--- src/rtl/keypad_scanner.sv ---
// keypad_scanner: scans a 4x4 active-low keypad matrix and writes debounced key
// codes into a downstream FIFO.
//
// Ports
//   clk_i        system clock, rising edge
//   rst_n_i      asynchronous active-low reset
//   row_i[3:0]   keypad rows, active-low, asynchronous to clk_i
//   col_o[3:0]   column drive, active-low, exactly one bit low
//   fifo_full_i  downstream FIFO full flag
//   key_valid_o  one-cycle FIFO write strobe
//   key_code_o   key code {zeros, row[1:0], col[1:0]}
//   ovf_clr_i    synchronous clear of overflow_o
//   overflow_o   sticky flag: a debounced key was dropped because the FIFO was full
//
// state       | meaning
// ------------+-------------------------------------------------------------
// SCAN        | walking the columns, one per tick, looking for any low row
// DEB_PRESS   | column frozen, latched row must stay low for DEBOUNCE_TICKS ticks
// HELD        | key accepted, waiting for the latched row to go high
// DEB_RELEASE | latched row must stay high for DEBOUNCE_TICKS ticks
module keypad_scanner #(
  parameter int CLK_DIV        = 1000,
  parameter int DEBOUNCE_TICKS = 8,
  parameter int DATA_WIDTH     = 8
) (
  input  logic                  clk_i,
  input  logic                  rst_n_i,
  input  logic [3:0]            row_i,
  output logic [3:0]            col_o,
  input  logic                  fifo_full_i,
  output logic                  key_valid_o,
  output logic [DATA_WIDTH-1:0] key_code_o,
  input  logic                  ovf_clr_i,
  output logic                  overflow_o
);

  localparam int PW = $clog2(CLK_DIV);
  localparam int CW = $clog2(DEBOUNCE_TICKS + 1);

  localparam logic [1:0] ST_SCAN        = 2'd0;
  localparam logic [1:0] ST_DEB_PRESS   = 2'd1;
  localparam logic [1:0] ST_HELD        = 2'd2;
  localparam logic [1:0] ST_DEB_RELEASE = 2'd3;

  logic [3:0]            sync1_q, sync2_q;
  logic [PW-1:0]         presc_q;
  logic [1:0]            state_q, state_d;
  logic [1:0]            col_q, col_d;
  logic [1:0]            row_q, row_d;
  logic [CW-1:0]         cnt_q, cnt_d;
  logic                  valid_q, valid_d;
  logic [DATA_WIDTH-1:0] code_q, code_d;
  logic                  ovf_q, ovf_d;

  logic                  tick;
  logic                  accept;
  logic                  row_low;
  logic [1:0]            low_row;
  logic [CW-1:0]         cnt_inc;

  assign tick    = (presc_q == PW'(CLK_DIV - 1));
  assign row_low = ~sync2_q[row_q];
  assign cnt_inc = cnt_q + CW'(1);

  // Lowest-numbered low row wins when several rows are low together.
  always_comb begin
    low_row = 2'd0;
    for (int i = 3; i >= 0; i--) begin
      if (!sync2_q[i]) low_row = 2'(i);
    end
  end

  always_comb begin
    state_d = state_q;
    col_d   = col_q;
    row_d   = row_q;
    cnt_d   = cnt_q;
    accept  = 1'b0;
    if (tick) begin
      case (state_q)
        ST_SCAN: begin
          if (&sync2_q) begin
            col_d = col_q + 2'd1;
          end else begin
            row_d   = low_row;
            cnt_d   = '0;
            state_d = ST_DEB_PRESS;
          end
        end
        ST_DEB_PRESS: begin
          if (!row_low) begin
            state_d = ST_SCAN;
          end else begin
            cnt_d = cnt_inc;
            if (cnt_inc == CW'(DEBOUNCE_TICKS)) begin
              state_d = ST_HELD;
              accept  = 1'b1;
            end
          end
        end
        ST_HELD: begin
          if (!row_low) begin
            cnt_d   = '0;
            state_d = ST_DEB_RELEASE;
          end
        end
        default: begin
          if (row_low) begin
            state_d = ST_HELD;
          end else begin
            cnt_d = cnt_inc;
            if (cnt_inc == CW'(DEBOUNCE_TICKS)) begin
              state_d = ST_SCAN;
              col_d   = col_q + 2'd1;
            end
          end
        end
      endcase
    end
  end

  // A dropped key never disturbs the last delivered code.
  assign valid_d = accept & ~fifo_full_i;
  assign code_d  = valid_d ? DATA_WIDTH'({row_q, col_q}) : code_q;
  // Setting wins over a simultaneous clear so a drop is never lost.
  assign ovf_d   = (accept & fifo_full_i) ? 1'b1 : (ovf_clr_i ? 1'b0 : ovf_q);

  always_ff @(posedge clk_i or negedge rst_n_i) begin
    if (!rst_n_i) begin
      sync1_q <= 4'hF;
      sync2_q <= 4'hF;
      presc_q <= '0;
      state_q <= ST_SCAN;
      col_q   <= 2'd0;
      row_q   <= 2'd0;
      cnt_q   <= '0;
      valid_q <= 1'b0;
      code_q  <= '0;
      ovf_q   <= 1'b0;
    end else begin
      sync1_q <= row_i;
      sync2_q <= sync1_q;
      presc_q <= tick ? '0 : presc_q + PW'(1);
      state_q <= state_d;
      col_q   <= col_d;
      row_q   <= row_d;
      cnt_q   <= cnt_d;
      valid_q <= valid_d;
      code_q  <= code_d;
      ovf_q   <= ovf_d;
    end
  end

  // Decoded straight from the column register so reset drives 1110 immediately.
  assign col_o       = ~(4'b0001 << col_q);
  assign key_valid_o = valid_q;
  assign key_code_o  = code_q;
  assign overflow_o  = ovf_q;

endmodule

--- config.mk ---
export PLATFORM = asap7
export DESIGN_NAME = keypad_scanner
export DESIGN_NICKNAME = d
export VERILOG_FILES = /design/src/rtl/keypad_scanner.sv
export SDC_FILE = /design/constraint.sdc
export NUM_CORES = 1
export LEC_CHECK = 0
export BUFFER_PORTS_ARGS = -buffer_cell BUFx2_ASAP7_75t_R
export CORE_MARGIN = 1
export CORE_UTILIZATION = 51
export CORNER = WC
export CTS_CLUSTER_SIZE = 30
export DETAILED_ROUTE_END_ITERATION = 10
export HOLD_SLACK_MARGIN = 6.0
export PLACE_DENSITY = 0.83
export SLEW_MARGIN = 20
export SYNTH_ARGS = -nofsm -noshare
export SYNTH_HDL_FRONTEND = slang
export SYNTH_SLANG_ARGS = --single-unit
--- constraint.sdc ---
# times in ps, capacitances in fF
create_clock -name clk_i -period 620 [get_ports clk_i]
set_input_delay 0 -clock clk_i [delete_from_list [all_inputs] [get_ports clk_i]]
set_output_delay 0 -clock clk_i [all_outputs]
set_load 1 [all_outputs]
Word level (Yosys, flattened, before mapping)
Index checks and enable logic that the tools add are counted. Widths: inputs -> output; s select.

Eq/ne operators: 10. Shift-type cells: 1. Reduce and logical (&&, ||, !) cells: 11. Add/sub/neg operators: 3. Muxes and demuxes: 29. Bitwise logic cells: 6. Order comparisons: 1.

Operators with widths (count): $mux 2 (13); $mux 4 (4); $reduce_and 5->1 (3); $pmux 4 s3 (1); $add 10x1->10 const B (1); $eq 10x10->1 const B (1); $mux 10 (1); $ne 2x2->1 const B (4); $mux 1 (7); $pmux 2 s3 (1); $reduce_bool 2->1 (3); $ne 5x1->1 const B (1); $add 4x1->4 const B (1); $eq 4x4->1 const B (1); $not 4->4 (1); $pmux 2 s2 (1); $reduce_and 4->1 (1); $shl 1x2->4 const A (1); $lt 2x3->1 const B (1); $ne 3x3->1 const B (1); $not 1->1 (3); $reduce_and 3->1 (1); $reduce_bool 3->1 (1); $add 2x1->2 const B (1); 6 further kinds (7).

Logic and storage cells: 71. Register bits: 34. Output and inout port bits: 14. Input port bits: 8.

Logic depth before layout (Yosys ltp)
Gate-level depths: netlist of the first run.

Depth in word-level cells: 8. Gate-level depth with buffers: 6. Mapped depth without buffers: 5.

Worst setup path before layout of the first run
OpenSTA, ideal clock, no wires.

Path kind: register to register. From: register presc_q[0]. To: register code_q[0], in the netlist key_code_o[0]. Setup time: 34.0 ps. Buffers on the path: 0. Data arrival time: 423.4 ps. Setup slack: 162.6 ps. Period minus slack after synthesis: 457.4 ps. Cell stages (with the launch flop): 6. Path through: DFFASRHQNx1 > OR3x1 > OR4x1 > OR5x2 > NOR2x2 > OA21x2.

Cells in the longest elaborated chain, start to end: 3.

RTL lines: start: declaration (line 46) `logic [PW-1:0] presc_q;`; start signal: assignment (line 143) `presc_q <= tick ? '0 : presc_q + PW'(1);`; $eq 10x10->1 (line 61) `assign tick = (presc_q == PW'(CLK_DIV - 1));`; $mux 1 (line 79) `if (tick) begin`; $and 1x1->1 (line 123) `assign valid_d = accept & ~fifo_full_i;`; net valid_d (line 51) `logic valid_q, valid_d;`; end signal: assignment (line 149) `code_q <= code_d;`; end: declaration (line 52) `logic [DATA_WIDTH-1:0] code_q, code_d;`.

The timed path passes the listed nets, and every way through them passes these cells. A chain may end at the register's enable or synchronous reset.

Worst setup path in the final report of the first run
From: register presc_q[0]. To: register row_q[0].

Cells in the longest elaborated chain, start to end: 2.

RTL lines: $eq 10x10->1 (line 61); $reduce_and 3->1 (no line); end signal: assignment (line 146) `row_q <= row_d;`; end: declaration (line 49) `logic [1:0] row_q, row_d;`.

No other way between the ends.

==> flow_metrics.tcl, run 1 <==
set metrics [dict create \
    synth_commonest_cells "DFFASRHQNx1 (34), INVx1 (22), NAND2x1 (13)" \
    ant_nets 0 \
    tns_ps 0 \
    cts_sinks 34 \
    power_leakage_nw 300 \
    syn2layout_area_growth_pct 26.3 \
    grt_pass1_vias 1530 \
    grt_pass1_wl_um 628 \
    arrival_ps 539 \
    gp_congestion 0.487 \
    timing.rr.start "presc_q[0]" \
    fin_area_um2 31.0 \
    synth_cells 156 \
    synth_top_cell_area_share 0.526 \
    placed_area_um2 28.4 \
    num_rows 25 \
    yosysMostFrequentCell "DFFASRHQNx1" \
    dr.pass1.iters 4 \
    status "complete, no violations" \
    async_flop_share 1.00 \
    via_per_inst 5.51 \
    grt_usage 0.0630 \
    critPathLaunch "presc_q[0]" \
    power_density_nw_per_um2 2120 \
    r2r-end "row_q[0]" \
    clk_pin_slew_ps 42 \
    worst_pin_slew_ps 169 \
    clk_latency_ps 75 \
    rsz0062_at_grt "false" \
    maxSlewHeadroom 0.471 \
    totalWireLength_um 366 \
    period_needed_ps 493 \
    cp_max_fo 9 \
    synth.cell_area_um2 24.5 \
    hold_violations 0 \
    crit_type "reg -> reg" \
    drv_cap 0 \
    synth_top_area_cell "DFFASRHQNx1" \
    overflow 0 \
    rr_worst_depth 6 \
    dr.first_iter.drc_count 29 \
    fin_nets 247 \
    cts_buffer_depth 2 \
    finalSetupViolations 0 \
    yosysWarnings 1 \
    max_freq_mhz 2030 \
    drv_slew 0 \
    num_vias 1592 \
    finalWorstSetupSlack_ps 127 \
    endpoint "row_q[0]" \
    dpl.hpwl_um 259 \
    dieHeight_um 8.93 \
    core-area_um2 46.3 \
    cts_buffers 5 \
    synth_area_leaders "DFFASRHQNx1 (53%), NAND2x1 (4.6%), INVx1 (3.9%), OR3x1 (3.9%), OR4x1 (3.3%)" \
    ys.flop_type "DFFASRHQNx1" \
    preCtsSetupSlack_ps 132 \
    n_antenna_cell 0 \
    synth-seq-cells 34 \
    io_pins 22 \
    root_buffer "BUFx2" \
    cts_resized 0 \
    die-area_um2 79.8 \
    portBuffers 17 \
    ys_seq_area_frac 0.526 \
    avgRoutedWirePerCell_um 1.27 \
    cp.required_ps 666 \
    cts_max_level 2 \
    r2r_slack_ps 127 \
    ir_drop_uv 496 \
    start_util 0.530 \
    drive_gt1_frac 0.335 \
    grt_max_degree 27 \
    min_path_type "in -> reg" \
    finClkSkew_ps 7.48 \
    drc 0 \
    cts_tree "built" \
    crit_path_end_kind "flip-flop" \
    syn_avg_cell_area_um2 0.157 \
    critPathLaunchType "flip-flop" \
    post-route-period-util 0.795 \
    chipWidth_um 8.93 \
    synth_cell_types 29 \
]
## worst min-delay path by stage
stage / from / to / slack, ps / cells after the start
2_1_floorplan: rst_n_i / sync1_q[0] / -43 / 0
3_3_place_gp: row_i[3] / sync1_q[3] / 7 / 1
3_5_place_dp: row_i[1] / sync1_q[1] / 7 / 1
4_1_cts: fifo_full_i / overflow_o / 7 / 5
5_1_grt: fifo_full_i / overflow_o / 8 / 5
6_report: fifo_full_i / overflow_o / 9 / 5
## where the power goes
group / internal (W) / switching [W] / total [W]
clock: 0.00000887 / 0.0000148 / 0.0000237
combinational: 0.00000330 / 0.00000423 / 0.00000775
sequential: 0.0000336 / 0.000000510 / 0.0000342
total: 0.0000458 / 0.0000196 / 0.0000657
## cell type report
| cell class | count | area [um^2] |
|---|---|---|
| inverters | 22 | 0.962 |
| flip-flops and latches | 34 | 12.9 |
| repair buffers | 46 | 3.35 |
| clock buffers | 7 | 0.510 |
| well taps | 50 | 1.46 |
| tie cells | 38 | 1.66 |
| fillers | 234 | 15.3 |
| multi-input cells | 92 | 10.1 |
## per-layer routing
layer,wire length [um],vias up,track usage
M5,15,0,0.0341
M6,0,0,0
M2,123,838,0.118
M4,42,14,0.0252
M7,0,-,0
M3,184,89,0.132
M1,-,651,-
## critical path: stages, from the launching register on
cell and delay [ps]:
DFFASRHQNx1 124, OR3x1 66, OR4x1 94, BUFx2 65, NOR2x1 38, AND4x1 52
AO21x1 25
## registers in the layout, indices dropped and copies added, names as in the netlist
register and cells:
state_q 2, sync1_q 4, overflow_o 1, key_code_o 4, row_q 2, col_q 2, cnt_q 4, presc_q 10
sync2_q 4, key_valid_o 1
## what timing repair did
action | CTS | global route
setup buffers | 0 | 0
endpoints found under the setup margin | 0 | 0
hold buffers | 28 | 0
endpoints found under the hold margin | 44 | 0
## cell usage in the layout, fill, tap and decap left out, drive strengths merged
master	count
AND2	5
AOI211	2
AND4	4
DFFASRHQN	34
INV	22
TIEHI	34
OAI21	4
OAI22	4
BUF	53
NOR2	5
OR4	8
XNOR2	2
OA21	5
AO31	1
AO211	2
AOI21	1
OR2	5
AND5	2
AO21	5
NAND2	13
OR5	1
NOR3	1
AND3	5
OR3	11
OA31	1
AOI22	1
XOR2	4
TIELO	4
## logic make-up (layout without fill, tap and decap cells)
logic type | after synthesis | in the layout | share of synthesized area
and+or+nand+nor | 60 | 60 | 0.231
DFF | 34 | 34 | 0.526
buffers and inverters | 28 | 75 | 0.0571
AOI/OAI and AO/OA | 26 | 26 | 0.144
xor gates and xnor gates | 6 | 6 | 0.0392
other | 2 | 38 | 0.00357
## metrics by stage
stage	instances	hold WS (ps)	utilization	total power, W
after floorplan	192	-42.8	-	0.0000387
after global placement	254	6.79	0.614	0.0000406
after detailed placement	254	6.88	0.614	0.0000407
after CTS	289	6.89	0.669	0.0000659
after global routing	289	8.27	0.669	0.0000679
final	289	9.14	0.669	0.0000657
Power figures use the tool's default switching activity.
==> inputs of run 2 (changes only) <==
PLACE_DENSITY = 0.85   (was 0.83)
clock period = 450 ps   (was 620 ps; I/O delays follow)
==> flow_metrics.tcl, run 2 (same netlist as run 1, synthesis figures left out) <==
set metrics [dict create \
    status "complete, no violations" \
    drc 0 \
    power_switching_w 0.0000291 \
    period_needed_ps 436 \
    die-area_um2 79.8 \
    cts_sinks 34 \
    finalWorstSetupSlack_ps 13.6 \
    postCtsSetupBuffers 0 \
    core-area_um2 46.3 \
    fin_nets 268 \
    rsz0062_at_grt "false" \
    seq_power_share 0.451 \
    largest_reg_flops 10 \
    drive_gt1_frac 0.391 \
    final_common_cell "BUFx2" \
    ant_nets 0 \
    combPwrFrac 0.108 \
    num_rows 25 \
    max_stage_delay_ps 102 \
    clk_latency_ps 77 \
    cts_buffer_depth 2 \
    clk_pin_slew_ps 48 \
    dieHeight_um 8.93 \
    power_leakage_nw 341 \
    dr.first_iter.drc_count 21 \
    cp.required_ps 500 \
    grt_usage 0.0699 \
    arrival_ps 487 \
    cts_tree "built" \
    gp_congestion 0.501 \
    n_antenna_cell 0 \
    fin_area_um2 32.8 \
    critPathLaunchType "flip-flop" \
    dr.pass1.iters 3 \
    slowest_stage "DFFASRHQNx1" \
    placed_area_um2 29.9 \
    crit_type "reg -> reg" \
    fin_cells 311 \
    start_util 0.530 \
    num_vias 1725 \
    cts_max_level 2 \
    final_core_util 0.710 \
    worst-path-buf-inv 2 \
    grt_pass1_wl_um 688 \
    hold_violations 0 \
    finClkSkew_ps 7.04 \
    root_buffer "BUFx2" \
    crit_chain "OR3x1 > OR4x1 > BUFx3 > INVx1 > AND5x1 > AO21x1" \
    cts_buffers 5 \
    maxSlewHeadroom 0.466 \
    drv_cap 0 \
    min_path_type "in -> async" \
    totalWireLength_um 420 \
    swShare 0.279 \
    dpl.hpwl_um 284 \
    mostFrequentLayoutCells "BUFx2 (71), DFFASRHQNx1 (34), TIEHIx1 (34)" \
    crit_path_end_kind "flip-flop" \
    avgRoutedWirePerCell_um 1.35 \
    dp.cells 274 \
    chipWidth_um 8.93 \
    via_per_inst 5.55 \
    fillers 219 \
    largest_register "presc_q" \
    max_freq_mhz 2290 \
    drv_slew 0 \
    p_int_w 0.0000747 \
    cp_max_fo 10 \
    cp_top_family "simple AND/OR/NAND/NOR gates" \
    overflow 0 \
    power_density_nw_per_um2 3170 \
    portBuffers 17 \
    syn2layout_area_growth_pct 33.9 \
    finalSetupViolations 0 \
    ir_drop_uv 698 \
    preCtsSetupSlack_ps 19.7 \
    pwr-share-clk 0.441 \
    post-route-period-util 0.970 \
    io_pins 22 \
    grt_pass1_vias 1643 \
    grt_max_degree 27 \
    worst_pin_slew_ps 171 \
]
run 2: repair_timing:
| action | in CTS | in global routing |
|---|---|---|
| hold buffers | 29 | 0 |
| gates resized for setup | 0 | 1 |
| endpoints found under the setup margin | 0 | 2 |
| endpoints found under the hold margin | 44 | 0 |
run 2: layout make-up:
type / count / area [um^2] / share of cell area
tie cells: 38 / 1.66 / 0.0506
clock buffers: 8 / 0.816 / 0.0249
well taps: 50 / 1.46 / 0.0444
flip-flops and latches: 34 / 12.9 / 0.392
multi-input cells: 92 / 10.1 / 0.309
inverters: 22 / 0.962 / 0.0293
repair buffers: 67 / 4.91 / 0.150
run 2: worst reg2reg max path, delay by kind of cell (launching register included):
| kind | cells | stage delay (ps) |
|---|---|---|
| flops | 1 | 102 |
| compound gates | 1 | 25 |
| buf+inv | 2 | 86 |
| simple gates | 3 | 197 |
run 2: path summary, 6_finish.rpt:
kind	start	to	slack [ps]	cells after the start
setup / recovery	presc_q[1]	cnt_q[0]	14	6
hold / removal	rst_n_i	sync2_q[2]	16	5
min in group clk_i	ovf_clr_i	overflow_o	21	6
hold reg to reg	sync1_q[3]	sync2_q[3]	67	1
setup reg to reg	presc_q[1]	cnt_q[0]	14	6
max in group asynchronous	rst_n_i	presc_q[4]	364	5
run 2: stage by stage:
| step | power, W | setup TNS [ps] | hold slack [ps] |
|---|---|---|---|
| after floorplan | 0.0000532 | -9.78 | -42.8 |
| after global placement | 0.0000561 | 0 | 6.77 |
| after detailed placement | 0.0000563 | 0 | 7.09 |
| after CTS | 0.000104 | 0 | 14.9 |
| after global routing | 0.000108 | 0 | 13.4 |
| final | 0.000104 | 0 | 15.8 |
run 2: metal layers:
metal / vias to the layer above / track usage / share of wire / routed length [um]
M7: - / 0 / 0 / 0
M3: 73 / 0.149 / 0.53 / 224
M1: 694 / - / - / -
M4: 14 / 0.0315 / 0.083 / 35
M2: 944 / 0.135 / 0.35 / 145
M6: 0 / 0 / 0 / 0
M5: 0 / 0.0269 / 0.036 / 15
run 2: power groups by stage:
stage / registers, W / clock network [W] / logic [W]
2_1_floorplan: 0.0000484 / 0 / 0.00000480
3_3_place_gp: 0.0000484 / 0 / 0.00000775
3_5_place_dp: 0.0000484 / 0 / 0.00000784
4_1_cts: 0.0000470 / 0.0000463 / 0.0000109
5_1_grt: 0.0000470 / 0.0000488 / 0.0000118
6_report: 0.0000470 / 0.0000459 / 0.0000112
==> inputs of run 3 (changes only) <==
SETUP_SLACK_MARGIN = 20.0   (was default)
==> flow_metrics.tcl, run 3 (same netlist as run 1, synthesis figures left out) <==
set metrics [dict create \
    post-route-period-util 0.953 \
    crit_chain "OR3x1 > OR3x1 > OR5x2 > NOR2x2 > OA21x2" \
    power_leakage_nw 356 \
    critPathLaunchType "flip-flop" \
    num_rows 25 \
    rsz0062_at_grt "true" \
    seq_power_share 0.445 \
    drive_gt1_frac 0.412 \
    cp.depth 5 \
    drc 0 \
    grt_pass1_wl_um 693 \
    io_pins 22 \
    drv_slew 0 \
    finalSetupViolations 0 \
    portBuffers 17 \
    hold_violations 0 \
    cp_top_family "simple AND/OR/NAND/NOR gates" \
    r2r-end "key_code_o[3]" \
    final_common_cell "BUFx2" \
    slowest_stage "OR5x2" \
    ir_drop_uv 866 \
    num_vias 1756 \
    grt_usage 0.0697 \
    start_util 0.530 \
    pwr-share-clk 0.449 \
    cp_max_fo 6 \
    cts_buffer_depth 2 \
    mostFrequentLayoutCells "BUFx2 (74), DFFASRHQNx1 (34), TIEHIx1 (34)" \
    fillers 219 \
    chipWidth_um 8.93 \
    multiInputGateArea_um2 10.2 \
    dpl.hpwl_um 297 \
    clk_pin_slew_ps 49 \
    crit_type "reg -> reg" \
    final_core_util 0.722 \
    core-area_um2 46.3 \
    r2r_slack_ps 21 \
    period_needed_ps 429 \
    fin_nets 274 \
    endpoint "key_code_o[3]" \
    worst_pin_slew_ps 175 \
    cts_tree "built" \
    drv_cap 0 \
    overflow 0 \
    timing.rr.start "cnt_q[1]" \
    clk_latency_ps 78 \
    swShare 0.284 \
    n_antenna_cell 0 \
    layout.area.seq_um2 12.9 \
    cts_sinks 34 \
    min_path_type "in -> reg" \
    cts_max_level 2 \
    fin_worst_hold_slack_ps 9.60 \
    dieHeight_um 8.93 \
    largest_register "presc_q" \
    power_density_nw_per_um2 3160 \
    die-area_um2 79.8 \
    crit_path_end_kind "flip-flop" \
    root_buffer "BUFx2" \
    dr.pass1.iters 2 \
    worst-path-buf-inv 0 \
    arrival_ps 479 \
    avgRoutedWirePerCell_um 1.32 \
    grt_pass1_vias 1663 \
    combPwrFrac 0.106 \
    grt_max_degree 27 \
    finClkSkew_ps 7.55 \
    status "complete, no violations" \
    cp_common_cell "OR3x1" \
    max_freq_mhz 2330 \
    power_switching_w 0.0000299 \
    via_per_inst 5.54 \
    gp_congestion 0.497 \
    cts_buffers 5 \
    ant_nets 0 \
    maxSlewHeadroom 0.454 \
    largest_reg_flops 10 \
    cp.required_ps 500 \
    totalWireLength_um 418 \
    dr.first_iter.drc_count 32 \
    critPathLaunch "cnt_q[1]" \
    p_int_w 0.0000753 \
    rr_worst_depth 5 \
    power.total_w 0.000106 \
    syn2layout_area_growth_pct 36.3 \
    max_stage_delay_ps 108 \
]
[run 3: worst min path at each step]
| stage | from | endpoint | slack, ps | cells past startpoint |
|---|---|---|---|---|
| after CTS | fifo_full_i | overflow_o | 6 | 5 |
| after global routing | fifo_full_i | overflow_o | 7 | 5 |
| after global placement | row_i[0] | sync1_q[0] | 7 | 1 |
| after detailed placement | row_i[2] | sync1_q[2] | 7 | 1 |
| after floorplan | rst_n_i | sync1_q[0] | -43 | 0 |
| final | fifo_full_i | overflow_o | 10 | 5 |
[run 3: what timing repair did]
action,in CTS,in global routing
endpoints found under the hold margin,44,0
hold buffers,28,0
setup endpoints to repair,9,14
pin swaps,2,1
gates resized for setup,4,1
setup buffers,3,4
[run 3: power by group through the flow]
stage	sequential, W	combinational (W)	clock, W
2_1_floorplan	0.0000484	0.00000480	0
3_5_place_dp	0.0000484	0.00000788	0
3_3_place_gp	0.0000484	0.00000778	0
5_1_grt	0.0000470	0.0000119	0.0000502
6_report	0.0000470	0.0000112	0.0000474
4_1_cts	0.0000470	0.0000110	0.0000479
[run 3: stage by stage]
stage / cell area [um^2] / worst slack (ps) / instances / TNS, ps
2_1_floorplan: 26.1 / -2.07 / 192 / -8.29
3_3_place_gp: 29.9 / 23.0 / 274 / 0
3_5_place_dp: 29.9 / 12.9 / 274 / 0
4_1_cts: 33.1 / 21.1 / 313 / 0
5_1_grt: 33.4 / 10.9 / 317 / 0
6_report: 33.4 / 21.0 / 317 / 0
[run 3: final cells by class]
type                       count  area share
multi-input combinational     92       0.305
tie                           38      0.0497
clock buffer                   7      0.0231
inverter                      22      0.0292
clock inverter                 1     0.00218
tap                           50      0.0436
timing repair buffer          73       0.161
sequential                    34       0.386
[run 3: tightest hold or removal path: cells and delay by family]
kind | cells | cell delay [ps]
AOI/OAI and AO/OA | 1 | 13
buffers and inverters | 4 | 104
[run 3: per-layer routing]
metal	share of wire	wire, um	GRT usage	up-vias
M5	0.033	14	0.0258	0
M1	-	-	-	706
M4	0.089	37	0.0310	15
M2	0.32	135	0.124	956
M6	0	0	0	0
M7	0	0	0	-
M3	0.55	231	0.158	79
